===== src/rtl/dcache_wb.sv =====
`default_nettype none
// ============================================================================
// dcache_wb : direct-mapped write-back / write-allocate data cache, line bus
// Rev 1.0
// ============================================================================
module dcache_wb #(
  parameter int LINE_ADDR_LEN = 3,
  parameter int SET_ADDR_LEN  = 3,
  parameter int TAG_LEN       = 32 - 2 - LINE_ADDR_LEN - SET_ADDR_LEN
) (
  input  logic                                 clk,
  input  logic                                 rst,
  input  logic                                 rd_req,
  input  logic                                 wr_req,
  input  logic [31:0]                          addr,
  input  logic [31:0]                          wr_data,
  output logic [31:0]                          rd_data,
  output logic                                 miss,
  output logic                                 mem_rd_req,
  output logic                                 mem_wr_req,
  output logic [31:0]                          mem_addr,
  output logic [32*(2**LINE_ADDR_LEN)-1:0]     mem_wr_line,
  input  logic [32*(2**LINE_ADDR_LEN)-1:0]     mem_rd_line,
  input  logic                                 mem_gnt,
  output logic [31:0]                          access_cnt,
  output logic [31:0]                          miss_cnt
);

  localparam int SETS      = 2**SET_ADDR_LEN;
  localparam int LINE_BITS = 32*(2**LINE_ADDR_LEN);

  localparam logic [1:0] c_IDLE       = 2'd0;
  localparam logic [1:0] c_SWAP_OUT   = 2'd1;
  localparam logic [1:0] c_SWAP_IN    = 2'd2;
  localparam logic [1:0] c_SWAP_IN_OK = 2'd3;

  logic [1:0]            state_q, state_d;
  logic [SETS-1:0]       valid_q, dirty_q;
  logic [TAG_LEN-1:0]    tag_q  [SETS];
  logic [LINE_BITS-1:0]  data_q [SETS];
  logic [31:0]           access_cnt_q, miss_cnt_q;

  logic [LINE_ADDR_LEN-1:0] w_word_off;
  logic [SET_ADDR_LEN-1:0]  w_set;
  logic [TAG_LEN-1:0]       w_tag;
  logic [LINE_BITS-1:0]     w_cur_line;
  logic                     w_req, w_hit, w_miss_idle, w_refill;
  logic                     w_unused_addr;

  assign w_word_off    = addr[LINE_ADDR_LEN+1:2];
  assign w_set         = addr[LINE_ADDR_LEN+2 +: SET_ADDR_LEN];
  assign w_tag         = addr[31 -: TAG_LEN];
  assign w_unused_addr = ^addr[1:0];
  assign w_cur_line    = data_q[w_set];

  assign w_req       = rd_req | wr_req;
  assign w_hit       = w_req && valid_q[w_set] && (tag_q[w_set] == w_tag) && (state_q == c_IDLE);
  assign w_miss_idle = w_req && !w_hit && (state_q == c_IDLE);
  assign w_refill    = (state_q == c_SWAP_IN) && mem_gnt;

  // A simultaneous rd/wr is a write, so it never returns read data.
  assign rd_data    = (w_hit && !wr_req) ? w_cur_line[{w_word_off, 5'b0} +: 32] : 32'd0;
  assign miss       = (state_q != c_IDLE) || (w_req && !w_hit);
  assign mem_wr_req = (state_q == c_SWAP_OUT);
  assign mem_rd_req = (state_q == c_SWAP_IN);
  assign access_cnt = access_cnt_q;
  assign miss_cnt   = miss_cnt_q;

  always_comb begin
    mem_addr    = 32'd0;
    mem_wr_line = '0;
    if (state_q == c_SWAP_OUT) begin
      mem_addr    = {tag_q[w_set], w_set, {(LINE_ADDR_LEN+2){1'b0}}};
      mem_wr_line = w_cur_line;
    end else if (state_q == c_SWAP_IN) begin
      mem_addr    = {w_tag, w_set, {(LINE_ADDR_LEN+2){1'b0}}};
    end
  end

  always_comb begin
    state_d = state_q;
    case (state_q)
      c_IDLE:       if (w_miss_idle)
                      state_d = (valid_q[w_set] && dirty_q[w_set]) ? c_SWAP_OUT : c_SWAP_IN;
      c_SWAP_OUT:   if (mem_gnt) state_d = c_SWAP_IN;
      c_SWAP_IN:    if (mem_gnt) state_d = c_SWAP_IN_OK;
      c_SWAP_IN_OK: state_d = c_IDLE;
      default:      state_d = c_IDLE;
    endcase
  end

  always_ff @(posedge clk) begin
    if (rst) begin
      state_q      <= c_IDLE;
      valid_q      <= '0;
      dirty_q      <= '0;
      access_cnt_q <= 32'd0;
      miss_cnt_q   <= 32'd0;
    end else begin
      state_q <= state_d;
      if (w_hit)       access_cnt_q <= access_cnt_q + 32'd1;
      if (w_miss_idle) miss_cnt_q   <= miss_cnt_q + 32'd1;
      if (w_hit && wr_req) dirty_q[w_set] <= 1'b1;
      if (w_refill) begin
        valid_q[w_set] <= 1'b1;
        dirty_q[w_set] <= 1'b0;
      end
    end
  end

  // Line storage and tags survive reset; only valid/dirty are cleared.
  always_ff @(posedge clk) begin
    if (w_refill) begin
      data_q[w_set] <= mem_rd_line;
      tag_q[w_set]  <= w_tag;
    end else if (w_hit && wr_req) begin
      data_q[w_set][{w_word_off, 5'b0} +: 32] <= wr_data;
    end
  end

endmodule
`default_nettype wire


===== config.mk =====
export PLATFORM = asap7
export DESIGN_NAME = dcache_wb
export DESIGN_NICKNAME = d
export VERILOG_FILES = /design/src/rtl/dcache_wb.sv
export SDC_FILE = /design/constraint.sdc
export NUM_CORES = 2
export LEC_CHECK = 0
export ABC_CLOCK_PERIOD_IN_PS = 640
export BUFFER_PORTS_ARGS = -buffer_cell BUFx4_ASAP7_75t_R
export CAP_MARGIN = 20
export CORE_AREA = 3 3 43.3 83.6
export CORNER = TC
export DETAILED_ROUTE_END_ITERATION = 8
export DIE_AREA = 0 0 46.3 86.6
export SLEW_MARGIN = 20
export SYNTH_ARGS = -nofsm -noshare
export SYNTH_HDL_FRONTEND = slang
export SYNTH_SLANG_ARGS = --single-unit
export TNS_END_PERCENT = 50

===== constraint.sdc =====
# times in ps, capacitances in fF
create_clock -name clk -period 640 [get_ports clk]
set_clock_uncertainty 15 [all_clocks]
set_input_delay 64 -clock clk [delete_from_list [all_inputs] [get_ports clk]]
set_output_delay 64 -clock clk [all_outputs]
set_load 10 [all_outputs]

**After elaboration in Yosys (flattened, before gate mapping)**

Memories as Yosys holds them, arrays and structs flattened.
Cells that the tools add are included.

- Bits in registers: 82
- Bits in latches: 0
- RAM bits: 2240
- Bits in read-only memories: 0
- Memories kept: 2

Memories:

| name | words | width | read ports | clocked after memory_dff | wr ports | line | source |
|---|---|---|---|---|---|---|---|
| data_q | 8 | 256 | 1 | 0 | 1 | 40 | `logic [LINE_BITS-1:0] data_q [SETS];` |
| tag_q | 8 | 24 | 1 | 0 | 1 | 39 | `logic [TAG_LEN-1:0] tag_q [SETS];` |

- Add/subtract/negate cells: 3
- Multiply operators: 0
- Divide/modulo/power cells: 0
- Magnitude comparators: 2
- Eq/ne operators: 7
- Shifts and indexed selects: 3
- Multiplexer cells: 279
- Bitwise gates (word level): 261
- Reduce and logical (&&, ||, !) cells: 16

Operator list:

| operator | number |
|---|---|
| 256-bit two-way mux | 2 |
| 1-bit two-way mux | 263 |
| 1-bit bitwise OR | 257 |
| 32-bit by 10-bit variable shift with 256-bit output (first input constant) | 1 |
| 256-bit by 9-bit indexed part select with 32-bit output | 1 |
| 32-bit by 10-bit indexed part select with 256-bit output | 1 |
| 32-bit two-way mux | 3 |
| 32-bit by 1-bit adder with 32-bit output (second input constant) | 2 |
| 24-bit equality test | 1 |
| 8-bit two-way mux | 3 |
| 8-bit bitwise OR | 2 |
| 1-bit logical AND | 10 |
| 8-bit negator with 10-bit output | 1 |
| 8-bit bitwise AND | 1 |
| 2-bit two-way mux | 4 |
| 8-bit inverter | 1 |
| 2-bit case mux with 4 select lines | 1 |
| 1-bit binary-select mux with 3-bit select | 2 |
| 2-bit equality test (second input constant) | 2 |
| 3-bit by 4-bit < comparator with 1-bit output (second input constant) | 1 |
| 2-bit by 1-bit inequality test with 1-bit output (second input constant) | 2 |
| 1-bit demux with 3-bit select | 1 |
| 3-bit by 1-bit greater-or-equal comparator with 1-bit output (second input constant) | 1 |
| 3-bit AND reduction | 1 |
| 6 further kinds | 7 |

**Longest topological paths before layout**

- Depth after elaboration: 10
- Gate-level depth with buffers: 18

**Worst setup path after synthesis**

No wires, ideal clock.

- Kind: input to output
- Start: in addr[5]
- End: out rd_data[17]
- Arrival: 522.9 ps
- Data required time: 561.0 ps
- Path slack: 38.1 ps
- Stages: 15
- Cell sequence: BUFx6f > INVx4 > BUFx12f > BUFx12f > AOI21x1 > AOI211x1 > OA21x2 > OR4x1 > OR5x1 > OR5x1 > BUFx3 > BUFx3 > NOR2x1 > BUFx3 > AND3x1

- Word-level cells in the longest chain between the ends: 7
- Elaborated cells on any way between the ends: 11

RTL lines:

| what | line | source |
|---|---|---|
| start: declaration | 15 | `input logic [31:0] addr,` |
| parallel branches: the longest is 6 deep, another holds memory read 8 x 256 bit | - |  |
| 32-bit two-way mux (*) | 62 | `assign rd_data = (w_hit && !wr_req) ? w_cur_line[{w_word_off, 5'b0} +: 32] : 32'd0;` |
| end: declaration | 17 | `output logic [31:0] rd_data,` |

Every way passes the cells marked *. The select of a mux whose other input is x is not followed.

**Final worst setup path**

- Start: in addr[5]
- End: out rd_data[23]

The elaborated chain is that of the path after synthesis.

==> impl_results.md <==
* Antenna-violating nets left at 0
* Peak supply drop at 4.05 mV
* CTS Buffer Depth at 3
* Reg-to-Reg Start: tag_q[1][3]
* CP Depth at 13
* H-tree depth at 3
* MaxCap Viol Count at 0
* Vias at 112,000
* HP Start: rst
* Fin util at 54.3%
* Core area at 3230 um2
* Cells after Synth at 8,759
* Yosys reg bits at 2,322
* Synth async-reset ratio at 0%
* GR Overflow Total at 0
* Nature of the critical path startpoint: input port
* Vias in the first global route at 96,200
* GRT Resource Usage Total at 15.3%
* R2R depth at 17
* Int Power at 13.0 mW
* Outcome: finished with violations
* Sink Count at 2,322
* Hold Path Class: input port to flip-flop
* Achievable frequency at 1500 MHz
* Synth top area cells: DFFHQNx1 47%, OAI22x1 31%, BUFx2 3.9%
* 1st-pass router iterations at 5
* Number of placement rows at 297
* CP Launch Point: addr[5]
* Library cells used by synthesis at 47
* Area delta synth->final at 20.8%
* Relative slew margins at 27.8%
* Crit-path cells: BUFx4 > INVx4 > BUFx4f > OR3x2 > BUFx24 > BUFx24 > OAI22x1 > OR4x1 > AO32x1 > AO221x1 > AO221x1 > OA21x2 > BUFx6f
* Tmin final at 669 ps
* Buf/Inv on CP at 6
* Setup violators final at 24
* Static Leak at 1720 nW
* Worst Max-Slew Pin Slew at 231 ps
* Worst stage delay on the critical path at 58 ps
* Fin crit share at 104%
* Total die area at 4010 um2
* Setup TNS at -211 ps
* Worst EP required at 561 ps
* CTS tree: done
* First-pass GRT wire length at 72.8 mm
* Gpl congestion at 0.647
* Yosys top cell by area: DFFHQNx1
* Ports at 712
* Filler cell count at 15,000
* Top-area cell type share of the netlist area at 46.7%
* Worst Path Max Fanout at 23
* DR DRC count at 0
* Slowest cell on crit path: OR4x1
* Final hold viol count at 0
* 1st-iter DRT viols at 2,335
* Total CTS buffers at 107
* Count leader, synth: OAI22x1
* Placed cell count at 10,300
* Unrepaired setup endpoints after global routing: yes
* Largest net degree at the start of global routing at 72
* Warnings from Yosys at 1
* R2R setup slack at 7 ps
* Worst-path clk slew at 17 ps
* Synth cell count leaders: 3,064 x OAI22x1, 2,322 x DFFHQNx1, 778 x BUFx2
* Clock power frac at 19.3%
* DIE HEIGHT at 86.6 um
* Arrival @ worst endpoint at 590 ps
* Mean post-synth cell area at 0.166 um2
* Cell area after synthesis at 1450 um2
* Worst R2R End: data_q[0][214]
* Share of post-route cells with drive strength above 1 at 35.7%
* Final #Nets at 11,100
* Die span in x at 46.3 um
* Failing checks: negative setup slack
* Ys flop type: DFFHQNx1
* DRT Wirelength at 53.7 mm
* Starting density of the core at 44.9%
* IO buf count at 704
* Seq pwr share at 54.1%
* Final Slew Violations at 0
* Fin cells at 11,700
* Ant. Diodes at 0
* Comb pwr share at 26.6%
* Power Density at 10,900 nW/um2
* Root Buffer: BUFx16f
* Pre-CTS WS at -12.7 ps
* Total Power at 19.1 mW
* Hpwl dp at 39.5 mm
* Crit end category: primary output
* Worst setup path end: rd_data[23]
* Post-route setup slack at -28.7 ps
* Critical path class: input port to primary output
* Vias/cell at 9.60
* CP delay by family, top: buffers and inverters
* Clk Latency, worst-skew pair at 128 ps
* Sw Pwr at 6.09 mW
* Sw Share at 31.9%
* Sequential share of the synthesized area at 46.7%
* Routed len/inst at 4.61 um
how the worst min path moves through the flow:
stage,to,slack [ps],cells past startpoint
2_1_floorplan,data_q[5][62],35,1
3_3_place_gp,data_q[5][62],37,1
3_5_place_dp,data_q[5][62],37,1
4_1_cts,data_q[3][108],0.06,7
5_1_grt,miss_cnt[1],4,5
6_report,miss_cnt[1],12,5
placed cells by master, fill, tap and decap left out, types with 39 or more instances in the layout:
cell type  instances
OR2x2             63
BUFx10            56
DFFHQNx1        2322
AND3x1            63
NOR2x1           205
AND2x2           356
INVx1            134
BUFx4            671
NAND2x1          116
BUFx6f           650
OAI22x1         3064
BUFx2           1100
AOI22x1          257
OA211x2           73
BUFx24           134
OAI21x1           49
AO32x1            39
OR4x1            273
OA21x2           135
AO21x1           274
OR3x1             84
BUFx3            498
power groups by stage:
| stage | Clock (mW) | Sequential [mW] | Combinational (mW) |
|---|---|---|---|
| 3_3_place_gp | 0 | 10.4 | 4.77 |
| 4_1_cts | 3.68 | 10.3 | 5.03 |
| 5_1_grt | 3.79 | 10.4 | 5.24 |
| 3_5_place_dp | 0 | 10.5 | 4.80 |
| 6_report | 3.68 | 10.3 | 5.07 |
| 2_1_floorplan | 0 | 10.3 | 3.53 |
area by class of cell:
type | instances | area, um2 | share of cell area [%]
Sequential cell | 2322 | 677 | 38.7
Tap cell | 743 | 21.7 | 1.24
Clock inverter | 35 | 6.33 | 0.361
Timing Repair Buffer | 2971 | 302 | 17.2
Inverter | 138 | 6.12 | 0.350
Multi-Input combinational cell | 5276 | 679 | 38.8
Tie cell | 5 | 0.219 | 0.0125
Clock buffer | 167 | 59.2 | 3.38
per-layer routing:
| layer | wire length, um | global-route usage [%] | part of all wire, % | vias to the layer above |
|---|---|---|---|---|
| M1 | - | - | - | 37800 |
| M2 | 17300 | 31.9 | 32 | 64400 |
| M3 | 25600 | 31.0 | 48 | 8740 |
| M4 | 7560 | 6.38 | 14 | 919 |
| M5 | 3140 | 5.56 | 5.8 | 52 |
| M6 | 66 | 0.124 | 0.12 | 6 |
| M7 | 26 | 0.0575 | 0.048 | - |
registers in the layout, summed over array words and instances, names as in the netlist:
name and count:
miss_cnt 32, tag_q 192, state_q 2, access_cnt 32
dirty_q 8, valid_q 8, data_q 2048
worst min-delay path, cell delays in order:
cell and delay (ps):
BUFx2 13, BUFx2 16, BUFx4 24, INVx2 18, AND3x1 22
kinds of logic (layout without fill, tap and decap cells):
| group | count (synthesis) | count (layout) | synth area share, % |
|---|---|---|---|
| compound gates | 4022 | 4022 | 38.6 |
| xor+xnor | 32 | 32 | 0.354 |
| other cells | 1 | 5 | 0.00302 |
| flops | 2322 | 2322 | 46.7 |
| buf+inv | 1160 | 3311 | 6.50 |
| simple gates | 1222 | 1222 | 7.82 |
per-stage QoR:
step	area [um2]	hold WS, ps
after global placement	1600	36.5
after floorplan	1450	34.8
after CTS	1750	0.0594
after detailed placement	1600	36.8
after global routing	1750	4.38
final	1750	12.4
repair_timing:
| action | 4_1_cts | 5_1_grt |
|---|---|---|
| endpoints found under the hold margin | 2261 | 0 |
| resized for setup | 57 | 10 |
| setup buffers | 16 | 6 |
| hold buffers | 1087 | 0 |
| pin swaps | 13 | 3 |
| setup endpoints to repair | 33 | 33 |
Power figures use the tool's default switching activity.
